## config.mk

```make
export PLATFORM = ihp-sg13g2
export DESIGN_NAME = vc_evict_txdat
export DESIGN_NICKNAME = d
export VERILOG_FILES = /design/src/rtl/vc_evict_txdat.sv
export SDC_FILE = /design/constraint.sdc
export NUM_CORES = 1
export LEC_CHECK = 0
export BUFFER_PORTS_ARGS = -buffer_cell sg13g2_buf_1
export CAP_MARGIN = 20
export CORE_MARGIN = 20
export CORE_UTILIZATION = 30
export CTS_CLUSTER_SIZE = 5
export DETAILED_ROUTE_END_ITERATION = 8
export PLACE_DENSITY_LB_ADDON = 0.08
export SLEW_MARGIN = 30
export SYNTH_ARGS = -nofsm -noshare
export SYNTH_HDL_FRONTEND = slang
export SYNTH_SLANG_ARGS = --single-unit
export TNS_END_PERCENT = 5
```

## constraint.sdc

```tcl
create_clock -name clk -period 4.55 [get_ports clk]
set_input_delay 0.455 -clock clk [delete_from_list [all_inputs] [get_ports clk]]
set_output_delay 0.455 -clock clk [all_outputs]
set_load 0.01 [all_outputs]
```

## src/rtl/vc_evict_txdat.sv

```systemverilog
// Evict write-back sender: buffers evicted line beats in a small FIFO, forwards them downstream
// and pulses adp_done with the MSHR index once the last beat of a line is handed off.
module vc_evict_txdat #(
   parameter int unsigned DATA_W     = 256,
   parameter int unsigned BEATS      = 4,
   parameter int unsigned IDX_W      = 5,
   parameter int unsigned FIFO_DEPTH = 4
) (
   input  logic              clk,
   input  logic              rst_n,
   input  logic              evict_data_vld,
   input  logic [DATA_W-1:0] evict_data,
   input  logic [IDX_W-1:0]  evict_data_idx,
   output logic              evict_data_rdy,
   output logic              downstream_txdat_vld,
   output logic [DATA_W-1:0] downstream_txdat_data,
   output logic [IDX_W-1:0]  downstream_txdat_idx,
   output logic              downstream_txdat_last,
   input  logic              downstream_txdat_rdy,
   output logic              adp_done,
   output logic [IDX_W-1:0]  adp_done_idx
);

   localparam int unsigned CntW  = (BEATS > 1) ? $clog2(BEATS) : 1;
   localparam int unsigned PtrW  = (FIFO_DEPTH > 1) ? $clog2(FIFO_DEPTH) : 1;
   localparam int unsigned PtrFW = PtrW + 1;
   localparam logic [CntW-1:0] LastCnt = CntW'(BEATS - 1);

   typedef enum logic [1:0] {StIdle, StSend, StDone} state_e;

   state_e              state_q, state_d;
   logic                rdy_en_q;
   logic [CntW-1:0]     in_cnt_q, in_cnt_d;
   logic [IDX_W-1:0]    cur_idx_q, cur_idx_d;
   logic [PtrFW-1:0]    wr_ptr_q, wr_ptr_d;
   logic [PtrFW-1:0]    rd_ptr_q, rd_ptr_d;
   logic [IDX_W-1:0]    done_idx_q, done_idx_d;

   logic [DATA_W-1:0]   mem_data_q [FIFO_DEPTH];
   logic [IDX_W-1:0]    mem_idx_q  [FIFO_DEPTH];
   logic                mem_last_q [FIFO_DEPTH];

   logic                fifo_empty;
   logic                fifo_full;
   logic                idx_ok;
   logic                push;
   logic                pop;
   logic [DATA_W-1:0]   head_data;
   logic [IDX_W-1:0]    head_idx;
   logic                head_last;

   assign fifo_empty = (wr_ptr_q == rd_ptr_q);
   assign fifo_full  = (wr_ptr_q[PtrW] != rd_ptr_q[PtrW]) &&
                       (wr_ptr_q[PtrW-1:0] == rd_ptr_q[PtrW-1:0]);

   // Mid-line beats of another entry are held off so lines never interleave.
   assign idx_ok         = (in_cnt_q == '0) || (evict_data_idx == cur_idx_q);
   assign evict_data_rdy = rdy_en_q && !fifo_full && idx_ok;
   assign push           = evict_data_vld && evict_data_rdy;

   assign head_data = mem_data_q[rd_ptr_q[PtrW-1:0]];
   assign head_idx  = mem_idx_q[rd_ptr_q[PtrW-1:0]];
   assign head_last = mem_last_q[rd_ptr_q[PtrW-1:0]];

   assign downstream_txdat_vld  = !fifo_empty;
   assign downstream_txdat_data = fifo_empty ? '0 : head_data;
   assign downstream_txdat_idx  = fifo_empty ? '0 : head_idx;
   assign downstream_txdat_last = fifo_empty ? 1'b0 : head_last;
   assign pop                   = downstream_txdat_vld && downstream_txdat_rdy;

   assign adp_done     = (state_q == StDone);
   assign adp_done_idx = done_idx_q;

   always_comb begin
      in_cnt_d  = in_cnt_q;
      cur_idx_d = cur_idx_q;
      wr_ptr_d  = wr_ptr_q;
      rd_ptr_d  = rd_ptr_q;
      if (push) begin
         in_cnt_d = in_cnt_q + CntW'(1);
         wr_ptr_d = wr_ptr_q + PtrFW'(1);
         if (in_cnt_q == '0) begin
            cur_idx_d = evict_data_idx;
         end
      end
      if (pop) begin
         rd_ptr_d = rd_ptr_q + PtrFW'(1);
      end
   end

   always_comb begin
      state_d    = state_q;
      done_idx_d = done_idx_q;
      if (pop && head_last) begin
         done_idx_d = head_idx;
      end
      unique case (state_q)
         StIdle: begin
            if (pop) begin
               state_d = head_last ? StDone : StSend;
            end
         end
         StSend: begin
            if (pop && head_last) begin
               state_d = StDone;
            end
         end
         StDone: begin
            if (pop) begin
               state_d = head_last ? StDone : StSend;
            end else begin
               state_d = StIdle;
            end
         end
         default: state_d = StIdle;
      endcase
   end

   always_ff @(posedge clk or negedge rst_n) begin
      if (!rst_n) begin
         rdy_en_q   <= 1'b0;
         in_cnt_q   <= '0;
         cur_idx_q  <= '0;
         wr_ptr_q   <= '0;
         rd_ptr_q   <= '0;
         state_q    <= StIdle;
         done_idx_q <= '0;
      end else begin
         rdy_en_q   <= 1'b1;
         in_cnt_q   <= in_cnt_d;
         cur_idx_q  <= cur_idx_d;
         wr_ptr_q   <= wr_ptr_d;
         rd_ptr_q   <= rd_ptr_d;
         state_q    <= state_d;
         done_idx_q <= done_idx_d;
      end
   end

   // Storage needs no reset: the pointers define which entries are live.
   always_ff @(posedge clk) begin
      if (push) begin
         mem_data_q[wr_ptr_q[PtrW-1:0]] <= evict_data;
         mem_idx_q[wr_ptr_q[PtrW-1:0]]  <= evict_data_idx;
         mem_last_q[wr_ptr_q[PtrW-1:0]] <= (in_cnt_q == LastCnt);
      end
   end

endmodule

```

; ---- After elaboration in Yosys (flattened, before gate mapping)
; Memory sizes are Yosys's and may differ from the RTL's.
; Index checks and enable logic that the tools add are counted.
[totals]
regBits = 21
ramBits = 1048
in_bits = 265
n_memories = 3
[mem_list]
columns = memory, depth, word_bits, read_ports, rd_ports_with_merged_regs, write_ports, line_no
row1 = mem_data_q, 4, 256, 1, 0, 1, 39  ; logic [DATA_W-1:0] mem_data_q [FIFO_DEPTH];
row2 = mem_idx_q, 4, 5, 1, 0, 1, 40  ; logic [IDX_W-1:0] mem_idx_q [FIFO_DEPTH];
row3 = mem_last_q, 4, 1, 1, 0, 1, 41  ; logic mem_last_q [FIFO_DEPTH];
[classes]
addsub = 3
eq_ne = 9
n_mux = 10
reduce_logical = 13
[op_table]
columns = op, count
row1 = 256-bit 2-to-1 mux, 1
row2 = 2-bit 2-to-1 mux, 4
row3 = "3-bit by 1-bit adder with 3-bit output, second input constant", 2
row4 = 1-bit logical AND, 6
row5 = 2-bit case mux with 3 select lines, 1
row6 = 5-bit == test, 1
row7 = 5-bit 2-to-1 mux, 1
row8 = "2-bit == test, second input constant", 2
row9 = 2-bit logical NOT, 2
row10 = "2-bit != test, second input constant", 2
row11 = 2-bit AND reduction, 2
row12 = 3-bit == test, 1
row13 = 1-bit 2-to-1 mux, 3
row14 = "2-bit by 1-bit adder with 2-bit output, second input constant", 1
row15 = "2-bit by 1-bit == test with 1-bit output, second input constant", 1
row16 = 2-bit == test, 1
row17 = 1-bit logical NOT, 2
row18 = 1-bit logical OR, 1
row19 = 1-bit != test, 1

; ---- Depth between registers and ports, before layout
; Gate-level depths: netlist of run 1.
[logic_depth]
word_depth = 8
depth_mapped = 11

; ---- Least setup slack after synthesis of run 1
; OpenSTA, ideal clock, no wires.
[synth_timing]
path_type = input-to-reg
from = input evict_data_idx[2]
to = memory mem_data_q[0][159]
setup_ps = 122
arrival_time_ps = 1567
t_required_ps = 4428
setup_slack_ps = 2861
path_stages = 11
path_buffers = 6
cell_sequence = buf_8 > xnor2_1 > nand3_1 > o21ai_1 > buf_4 > and4_1 > buf_4 > buf_16 > buf_16 > buf_8 > mux2_1
[synth_between]
elab_chain_len = 6
[synth_lines]
columns = element, line_no
row1 = from (decl), 13  ; input logic [IDX_W-1:0] evict_data_idx,
row2 = 5-bit == test, 57  ; assign idx_ok = (in_cnt_q == '0) || (evict_data_idx == cur_idx_q);
row3 = 1-bit logical OR, 57
row4 = 1-bit logical AND, 58  ; assign evict_data_rdy = rdy_en_q && !fifo_full && idx_ok;
row5 = 1-bit logical AND, 59  ; assign push = evict_data_vld && evict_data_rdy;
row6 = 1-bit 2-to-1 mux, 141  ; if (push) begin
row7 = 1-bit 2-to-1 mux (implied by the code), 142  ; mem_data_q[wr_ptr_q[PtrW-1:0]] <= evict_data;
row8 = to (decl), 39
; No other way between the ends.

; ---- Final worst setup path of run 1
[layout_timing]
from = register rd_ptr_q[0]
to = output downstream_txdat_data[77]
[layout_between]
elab_chain_len = 2
[layout_lines]
columns = element, line_no
row1 = from (decl), 36  ; logic [PtrFW-1:0] rd_ptr_q, rd_ptr_d;
row2 = from (signal assigned), 133  ; rd_ptr_q <= rd_ptr_d;
row3 = memory read 4 x 256 bit or 3-bit == test (tied branches), --
row4 = 256-bit 2-to-1 mux (*), 66  ; assign downstream_txdat_data = fifo_empty ? '0 : head_data;
row5 = to (decl), 16  ; output logic [DATA_W-1:0] downstream_txdat_data,
; Mark *: on every way between the ends. The rest lies on a longest branch, timed or not.

==> impl_metrics.json, run 1 <==
{
  "antenna_found_initial": 3,
  "taps": 0,
  "die_area_mm2": 0.339,
  "hold_start": "evict_data[114]",
  "slew_viol_final": 0,
  "final_cell_mix": "dfrbpq_1 (1,069), mux2_1 (1,058), tiehi (1,049)",
  "synth_cells": 2928,
  "final_common_cell": "dfrbpq_1",
  "hold_depth": 2,
  "die_x_um": 582,
  "dr.pass1.iters": 4,
  "fin_crit_sh_pct": 71.7,
  "antenna_left": 0,
  "synth_area_mm2": 0.0883,
  "ir_drop_uv": 5080,
  "crit_type": "flop to output port",
  "track_usage_pct": 6.93,
  "die_height_um": 582,
  "core_mm2": 0.291,
  "p_comb_share_pct": 22.2,
  "cts_hold_buffers": 0,
  "hold_end": "mem_data_q[1][114]",
  "clk_path_buf_depth": 4,
  "ys_seq_area_share_pct": 59.3,
  "cts_root_buf": "buf_16",
  "cp.arrival_ns": 2.81,
  "clk_pin_slew_ns": 0.02,
  "synth-compound-area-share_pct": 0.0534,
  "grt_pass1_wl_um": 265000,
  "cp-start-kind": "flop",
  "fillers": 17300,
  "relSlewSlack_pct": 59.1,
  "wirelength_um": 185000,
  "setup_viol": 0,
  "hp-class": "input pin to flop",
  "tns_ns": 0,
  "synth_comb_area_leader": "multiplexers",
  "grt_max_degree": 17,
  "status": "finished with violations",
  "antenna_cells": 0,
  "cts_made_buffers": 263,
  "vias": 27200,
  "maxCapViolations": 0,
  "dpl.hpwl_um": 141000,
  "cts_resized": 0,
  "clock_power_share_pct": 31.4,
  "holdWs_ns": 0.245,
  "fanout_violations": 1,
  "p_int_w": 0.0310,
  "power.density_mw_per_mm2": 353,
  "cts_tree": "done",
  "p_switching_w": 0.00803,
  "synth.distinct_cells": 26,
  "start_util_pct": 30.3,
  "drive_gt1_share_pct": 6.12,
  "insertion_delay_ns": 0.44,
  "grt_overflow_total": 0,
  "viasPerCell": 5.57,
  "syn_avg_cell_area_um2": 30.1,
  "drc_errors": 0,
  "synth_xor_area_share_pct": 0.247,
  "port_buffers": 534,
  "worst-r2r-setup-slack_ns": 1.83,
  "yosysWarnings": 1,
  "timing.rr.end": "mem_data_q[2][191]",
  "p_seq_share_pct": 46.4,
  "synth-simple-area-share_pct": 2.94,
  "worst-path-max-fanout": 7,
  "timing.fmax_mhz": 307,
  "synth_mux_area_share_pct": 33.1,
  "cp-startpoint": "rd_ptr_q[0]",
  "htreeDepth": 5,
  "initialDrtViolationCount": 766,
  "grt_pass1_vias": 31700,
  "rsz0062_at_grt": "no",
  "rows": 142,
  "area_growth_pct": 25.6,
  "clock_sinks": 1069,
  "ios": 535,
  "fin_nets": 5141,
  "finalHoldViolCount": 0,
  "seqCellArea_mm2": 0.0524,
  "design_area_mm2": 0.111,
  "swShare_pct": 20.6,
  "violations": "fanout limit",
  "endpoint_kind": "output port",
  "cp.required_ns": 4.09,
  "fin_cells": 4885,
  "final.setup_skew_ns": 0.00906,
  "multi_input_area_mm2": 0.0320,
  "leakage_nw": 12100,
  "place_congestion": 0.512,
  "r2r_cells": 8,
  "r2r-start": "cur_idx_q[4]",
  "min_period_ns": 3.26,
  "worst-slew-pin-transition_ns": 1.03,
  "dp.cells": 4611,
  "postCtsSetupBuffers": 0,
  "routedWlPerCell_um": 37.9,
  "ys_ff_latch": 1069,
  "place_area_mm2": 0.0984
}
==> synthesized netlist by cell type <==
cell type / instances / area, um2
dfrbpq_1: 1069 / 52400
mux2_1: 1058 / 19200
and2_1: 264 / 2400
mux4_1: 262 / 9980
buf_8: 91 / 2150
buf_1: 88 / 639
buf_4: 31 / 450
xnor2_1: 14 / 203
buf_16: 11 / 499
buf_2: 10 / 90.7
nand3_1: 5 / 45.4
nand2_1: 4 / 29.0
inv_1: 3 / 16.3
nand4_1: 3 / 32.7
a21oi_1: 2 / 18.1
nor2b_1: 2 / 18.1
o21ai_1: 2 / 18.1
a22oi_1: 1 / 10.8
and3_1: 1 / 12.7
and3_2: 1 / 12.7
and4_1: 1 / 14.5
nand3b_1: 1 / 12.7
nor3_1: 1 / 9.07
or2_1: 1 / 9.07
tiehi: 1 / 7.26
xor2_1: 1 / 14.5
==> critical path, stage by stage, from the launching register on <==
cell,delay [ns]
dfrbpq_1,0.28
buf_1,0.25
buf_1,0.27
buf_1,0.35
buf_1,0.35
buf_1,0.38
mux4_1,0.32
and2_1,0.08
buf_1,0.09
==> power groups by stage <==
stage / logic, W / registers [W] / clock network, W
after global routing: 0.00949 / 0.0184 / 0.0129
final: 0.00866 / 0.0181 / 0.0123
after global placement: 0.00889 / 0.0183 / 0
after floorplan: 0.00662 / 0.0178 / 0
after detailed placement: 0.00889 / 0.0183 / 0
after CTS: 0.00895 / 0.0182 / 0.0124
==> through the flow <==
stage | worst slack (ns) | total power, W | util (%)
floorplan | 2.86 | 0.0244 | -
global placement | 1.23 | 0.0272 | 33.8
detailed placement | 1.20 | 0.0272 | 33.8
CTS | 0.941 | 0.0396 | 38.1
global route | 0.770 | 0.0407 | 38.1
finish | 1.29 | 0.0391 | 38.1
==> state kept, by name, indices dropped and copies added, names as in the netlist <==
name,cells
mem_data_q,1024
mem_idx_q,20
adp_done_idx,5
cur_idx_q,5
mem_last_q,4
rd_ptr_q,3
wr_ptr_q,3
in_cnt_q,2
state_q,2
rdy_en_q,1
==> cell families (layout without fill, tap and decap cells) <==
family                    count (synthesis)  count (layout)
buffers and inverters                   234            1143
other                                     1            1049
muxes                                  1320            1320
xor gates and xnor gates                 15              15
and+or+nand+nor                         284             284
DFF                                    1069            1069
AOI/OAI and AO/OA                         5               5
==> layout make-up <==
cell class | count | area share [%]
clock buffers | 273 | 11.2
clock inverters | 1 | 0.00491
inverters | 3 | 0.0147
multi-input cells | 1624 | 28.9
flip-flops and latches | 1069 | 47.3
tie cells | 1049 | 6.87
repair buffers | 866 | 5.76
==> worst max path at each step <==
stage                                            to  slack, ns  cells after the start
after floorplan                  mem_data_q[0][159]       2.86                     11
final                     downstream_txdat_data[77]       1.29                      8
after detailed placement         mem_data_q[2][191]       1.20                      9
after global placement           mem_data_q[2][182]       1.23                      9
after global routing      downstream_txdat_data[96]       0.77                      8
after CTS                 downstream_txdat_data[96]       0.94                      8
==> per-layer routing <==
layer	GRT usage [%]	up-vias	routed length, um
Metal2	15.6	12400	95300
Metal4	0.0181	0	441
Metal3	12.3	36	89300
Metal1	-	14800	-
Metal5	0	-	0
(Power assumes the default switching activity.)
==> run 2, diff against run 1 <==
ABC_AREA = 1   (was not set)
clock period = 3.35 ns   (was 4.55 ns; I/O delays follow)
==> run 2 against run 1 <==
Against the previous run: the run still ends with fanout limit unresolved; via count is 71% higher; setup slack got worse by 0.72 ns; non-clock buffer count up 709; sequential share of layout area shrank 5.4 points; sequential power up 49%; total power increased by 52%; highest routed layer is now Metal5.
==> impl_metrics.json, run 2 <==
{
  "synth-simple-area-share_pct": 28.9,
  "fin_crit_sh_pct": 82.9,
  "die_x_um": 618,
  "syn_avg_cell_area_um2": 16.2,
  "clock_power_share_pct": 28.4,
  "dr.pass1.iters": 5,
  "p_seq_share_pct": 45.6,
  "crit_path_frequent_cell": "buf_1",
  "metal4WireLength_um": 2860,
  "area_growth_pct": 25.0,
  "synthTopCellsByArea": "dfrbpq_1 (52%), nand2_1 (12%), nand3_1 (9.6%)",
  "place_area_mm2": 0.109,
  "power.density_mw_per_mm2": 473,
  "violations": "fanout limit",
  "place_congestion": 0.508,
  "track_usage_pct": 8.75,
  "status": "finished with violations",
  "cp_num_buf_inv": 7,
  "multi_input_area_mm2": 0.0377,
  "design_area_mm2": 0.125,
  "routedWlPerCell_um": 30.9,
  "clock_sinks": 1069,
  "taps": 0,
  "rsz0062_at_grt": "no",
  "clk_pin_slew_ns": 0.02,
  "final_cell_mix": "nand2_1 (1,632), buf_1 (1,306), dfrbpq_1 (1,069)",
  "ys_seq_area_share_pct": 52.3,
  "wl_metal2_um": 138000,
  "worst-slew-pin-transition_ns": 0.601,
  "cp.required_ns": 3.01,
  "rows": 152,
  "p_switching_w": 0.0172,
  "fin_cells": 8516,
  "grt_overflow_total": 0,
  "worst-path-max-fanout": 8,
  "critPathSlowestCell": "dfrbpq_1",
  "insertion_delay_ns": 0.46,
  "final_common_cell": "nand2_1",
  "leakage_nw": 13500,
  "core_mm2": 0.332,
  "initialDrtViolationCount": 1755,
  "maxCapViolations": 0,
  "cts_tree": "done",
  "tns_ns": 0,
  "cts_root_buf": "buf_16",
  "grt_max_degree": 17,
  "endpoint_kind": "output port",
  "grt_pass1_vias": 49700,
  "htreeDepth": 5,
  "p_comb_share_pct": 26.0,
  "path_cells": "buf_2 -> buf_1 -> buf_1 -> buf_1 -> buf_1 -> buf_1 -> o21ai_1 -> a21oi_1 -> a221oi_1 -> nor2_1 -> buf_1",
  "wirelength_um": 263000,
  "routed-wl-metal3_um": 122000,
  "synth-compound-area-share_pct": 8.65,
  "drive_gt1_share_pct": 9.87,
  "synth_cells": 6184,
  "drc_errors": 0,
  "cp.arrival_ns": 2.44,
  "slowest_delay_ns": 0.25,
  "synth_comb_area_leader": "simple AND/OR/NAND/NOR gates",
  "start_util_pct": 30.2,
  "antenna_found_initial": 9,
  "setup_ws_ns": 0.573,
  "synth_commonest_cells": "nand2_1 (1,632), dfrbpq_1 (1,069), nand3_1 (1,060)",
  "vias": 46500,
  "postCtsSetupBuffers": 0,
  "synth_flop_cell": "dfrbpq_1",
  "fin_nets": 8770,
  "grt_pass1_wl_um": 386000,
  "fanout_violations": 2,
  "die_area_mm2": 0.381,
  "ios": 535,
  "fillers": 21400,
  "yosysTopAreaCellShare_pct": 52.3,
  "ys_ff_latch": 1069,
  "clk_path_buf_depth": 4,
  "synth_top_cell_by_area": "dfrbpq_1",
  "finalHoldViolCount": 0,
  "crit_type": "flop to output port",
  "largest_register_ffs": 1024,
  "relSlewSlack_pct": 76.0,
  "yosysWarnings": 1,
  "die_height_um": 618,
  "dp.cells": 8038,
  "dpl.hpwl_um": 205000,
  "yosysMostFrequentCell": "nand2_1",
  "ir_drop_uv": 23900,
  "final.setup_skew_ns": 0.00917,
  "hp-class": "input pin to flop",
  "viasPerCell": 5.46,
  "cts_made_buffers": 263,
  "setup_viol": 0,
  "synth_area_mm2": 0.100,
  "min_period_ns": 2.78,
  "slew_viol_final": 0,
  "p_int_w": 0.0419,
  "synth_mux_area_share_pct": 0,
  "seqCellArea_mm2": 0.0524,
  "cp_top_family": "buffers and inverters",
  "swShare_pct": 29.1,
  "synth.distinct_cells": 25,
  "timing.fmax_mhz": 360,
  "synth_xor_area_share_pct": 0.160,
  "antenna_left": 0,
  "cp-start-kind": "flop",
  "place_ws_ns": 0.793,
  "port_buffers": 534
}
## run 2: cell count changes in the layout (fill, tap and decap cells not counted), sizes merged, moves of 264 or more
| cell | change |
|---|---|
| nand3 | +1055 |
| buf | +507 |
| inv | +271 |
| o21ai | +267 |
| nand2 | +2120 |
| mux2 | -1058 |
| nor2 | +273 |
| and2 | -264 |
## run 2: cell type report
class	instances	area share [%]
clock inverters	1	0.00435
multi-input cells	4273	30.1
diodes	2	0.00870
flip-flops and latches	1069	41.8
clock buffers	273	9.89
tie cells	1049	6.08
repair buffers	1575	10.8
inverters	274	1.20
## run 2: cell families (layout without fill, tap and decap cells)
kind of cell | after synthesis | in the layout
buf+inv | 841 | 2123
simple gates | 3465 | 3465
flops | 1069 | 1069
compound gates | 797 | 797
xor+xnor | 11 | 11
other cells | 1 | 1051
## run 2: metal layers
| layer | vias to the layer above | global-route usage, % | share of wire (%) |
|---|---|---|---|
| Metal3 | 400 | 14.9 | 46 |
| Metal1 | 25000 | - | - |
| Metal2 | 21100 | 20.6 | 52 |
| Metal5 | - | 0 | 0.017 |
| Metal4 | 8 | 0.00214 | 1.1 |
## run 2: worst register-to-register path, delay by kind of cell, from the launching register on
| kind | cells | stage delay (ns) |
|---|---|---|
| flip-flops | 1 | 0.23 |
| AND/OR/NAND/NOR | 3 | 0.50 |
| buffers and inverters | 6 | 1.33 |
## run 2: stage by stage
stage | util, % | power (W) | hold slack (ns)
2_1_floorplan | - | 0.0360 | 0.258
3_3_place_gp | 33.0 | 0.0428 | 0.272
3_5_place_dp | 33.0 | 0.0428 | 0.278
4_1_cts | 37.7 | 0.0599 | 0.000351
5_1_grt | 37.7 | 0.0627 | 0.000832
6_report | 37.7 | 0.0592 | 0.149
## run 2: path summary, 6_finish.rpt
path                           startpoint                          to  slack (ns)  depth (start not counted)
min in group asynchronous           rst_n             adp_done_idx[3]        0.25                          1
hold reg to reg               rd_ptr_q[2]                 rd_ptr_q[2]        0.28                          1
setup reg to reg              wr_ptr_q[0]          mem_data_q[1][106]        1.17                          9
hold / removal             evict_data[61]           mem_data_q[1][61]        0.15                          3
max in group asynchronous           rst_n                cur_idx_q[1]        2.50                          3
setup / recovery              rd_ptr_q[0]  downstream_txdat_data[153]        0.57                         11
## run 2: what timing repair did
item                                    4_1_cts  5_1_grt
endpoints found under the hold margin       693        5
hold buffers                                197        5
endpoints found under the setup margin        0        5
resized for setup                             0        2
## run 2: power groups by stage
stage	Sequential [W]	Combinational, W	Clock [W]
3_3_place_gp	0.0271	0.0157	0
3_5_place_dp	0.0271	0.0157	0
4_1_cts	0.0270	0.0159	0.0170
5_1_grt	0.0274	0.0177	0.0176
2_1_floorplan	0.0265	0.00955	0
6_report	0.0270	0.0154	0.0168
==> run 3, diff against run 2 <==
clock period = 2.7 ns   (was 3.35 ns; I/O delays follow)
==> run 3 against run 2 <==
Against the previous run: the flow still finishes with violations (fanout limit); global-route usage down 0.071 points; final cell count up 1.1%; total power up 24%; clock skew up 0.0022 ns; via count about the same; first-iteration DRC count up 10%; clock power up 24%; setup slack worse by 0.23 ns.
==> impl_metrics.json, run 3 (synthesis gave the netlist of run 2 again) <==
{
  "metal4WireLength_um": 2000,
  "dp.cells": 8073,
  "clk_path_buf_depth": 4,
  "viasPerCell": 5.40,
  "vias": 46500,
  "die_height_um": 618,
  "violations": "fanout limit",
  "fin_crit_sh_pct": 87.4,
  "dr.pass1.iters": 4,
  "cp.arrival_ns": 2.09,
  "cts_tree": "done",
  "fanout_violations": 1,
  "rsz0062_at_grt": "yes",
  "min_period_ns": 2.36,
  "path_cells": "buf_4 -> buf_2 -> buf_2 -> buf_2 -> buf_2 -> o21ai_1 -> a21oi_1 -> a221oi_1 -> nor2_1 -> buf_1",
  "antenna_left": 0,
  "status": "finished with violations",
  "setup_ws_ns": 0.341,
  "place_congestion": 0.509,
  "start_util_pct": 30.2,
  "clk_pin_slew_ns": 0.02,
  "slew_viol_final": 0,
  "fillers": 21300,
  "htreeDepth": 5,
  "timing.fmax_mhz": 424,
  "crit_path_frequent_cell": "buf_2",
  "fin_util_pct": 38.3,
  "grt_pass1_vias": 50100,
  "endpoint_kind": "output port",
  "antenna_cells": 0,
  "track_usage_pct": 8.68,
  "cp-start-kind": "flop",
  "dpl.hpwl_um": 204000,
  "insertion_delay_ns": 0.46,
  "final_common_cell": "nand2_1",
  "final.setup_skew_ns": 0.0114,
  "routed-wl-metal3_um": 124000,
  "cp_top_family": "buffers and inverters",
  "worst-path-max-fanout": 8,
  "cp_num_buf_inv": 6,
  "routedWlPerCell_um": 30.3,
  "die_area_mm2": 0.381,
  "slowest_delay_ns": 0.26,
  "hp-class": "input pin to asynchronous set/reset pin",
  "finalHoldViolCount": 0,
  "crit_type": "flop to output port",
  "relSlewSlack_pct": 79.9,
  "initialDrtViolationCount": 1936,
  "setup_viol": 0,
  "ios": 535,
  "cp.required_ns": 2.43,
  "ir_drop_uv": 18500,
  "cts_made_buffers": 263,
  "grt_pass1_wl_um": 384000,
  "fin_cells": 8607,
  "grt_max_degree": 17,
  "fin_nets": 8863,
  "cts_root_buf": "buf_16",
  "largest_register_ffs": 1024,
  "tns_ns": 0,
  "grt_overflow_total": 0,
  "core_mm2": 0.332,
  "critPathSlowestCell": "dfrbpq_2",
  "die_x_um": 618,
  "final_cell_mix": "nand2_1 (1,632), buf_1 (1,246), dfrbpq_1 (1,068)",
  "wirelength_um": 261000,
  "leakage_nw": 13500,
  "area_growth_pct": 26.9,
  "drc_errors": 0,
  "maxCapViolations": 0,
  "worst-slew-pin-transition_ns": 0.504,
  "place_ws_ns": 0.319,
  "power.density_mw_per_mm2": 579,
  "antenna_found_initial": 4,
  "port_buffers": 534,
  "postCtsSetupBuffers": 0,
  "clock_sinks": 1069,
  "taps": 0,
  "rows": 152,
  "wl_metal2_um": 135000,
  "drive_gt1_share_pct": 10.9
}
[run 3: what timing repair did]
action                                 in CTS  in global routing
setup endpoints to repair                  55                 78
endpoints found under the hold margin    1040                  0
cloned                                      0                  0
hold buffers                              260                  0
resized for setup                           8                 28
[run 3: worst reg2reg max path: cells and delay by family, from the launching register on]
family,cells,stage delay (ns)
buffers and inverters,5,0.78
AND/OR/NAND/NOR,6,0.99
flip-flops,1,0.19
[run 3: power by group]
group	internal (W)	switching, W
sequential	0.0309	0.00251
clock	0.0147	0.00618
combinational	0.00667	0.0126
total	0.0523	0.0213
[run 3: layout make-up]
type | instances | area (um2) | share of cell area, %
repair buffers | 1668 | 15400 | 12.1
inverters | 274 | 1500 | 1.18
multi-input cells | 4273 | 37700 | 29.7
tie cells | 1049 | 7610 | 5.99
flip-flops and latches | 1069 | 52400 | 41.2
clock buffers | 273 | 12400 | 9.75
clock inverters | 1 | 5.44 | 0.00429
[run 3: per-layer routing]
metal   part of all wire (%)  vias to the layer above  GRT usage (%)
Metal5                0.0069                        -              0
Metal4                  0.77                        4         0.0407
Metal3                    47                      326           15.1
Metal2                    52                    20900           19.9
Metal1                     -                    25200              -
[run 3: final timing paths]
path | startpoint | end | slack (ns) | depth (start not counted)
worst max-delay path | rd_ptr_q[0] | downstream_txdat_data[99] | 0.34 | 10
worst min-delay path | rst_n | adp_done_idx[1] | 0.27 | 1
worst max register to register | in_cnt_q[0] | mem_data_q[2][241] | 0.62 | 11
worst min register to register | mem_data_q[1][43] | mem_data_q[1][43] | 0.28 | 2
max in group asynchronous | rst_n | cur_idx_q[2] | 1.87 | 3
min in group clk | evict_data_idx[3] | mem_idx_q[3][3] | 0.27 | 4
[run 3: through the flow]
step	hold slack, ns	area, um2	total power (W)
final	0.270	127000	0.0736
after global routing	0.135	127000	0.0780
after CTS	0.0906	127000	0.0745
after detailed placement	0.278	110000	0.0532
after global placement	0.275	110000	0.0531
after floorplan	0.258	108000	0.0447
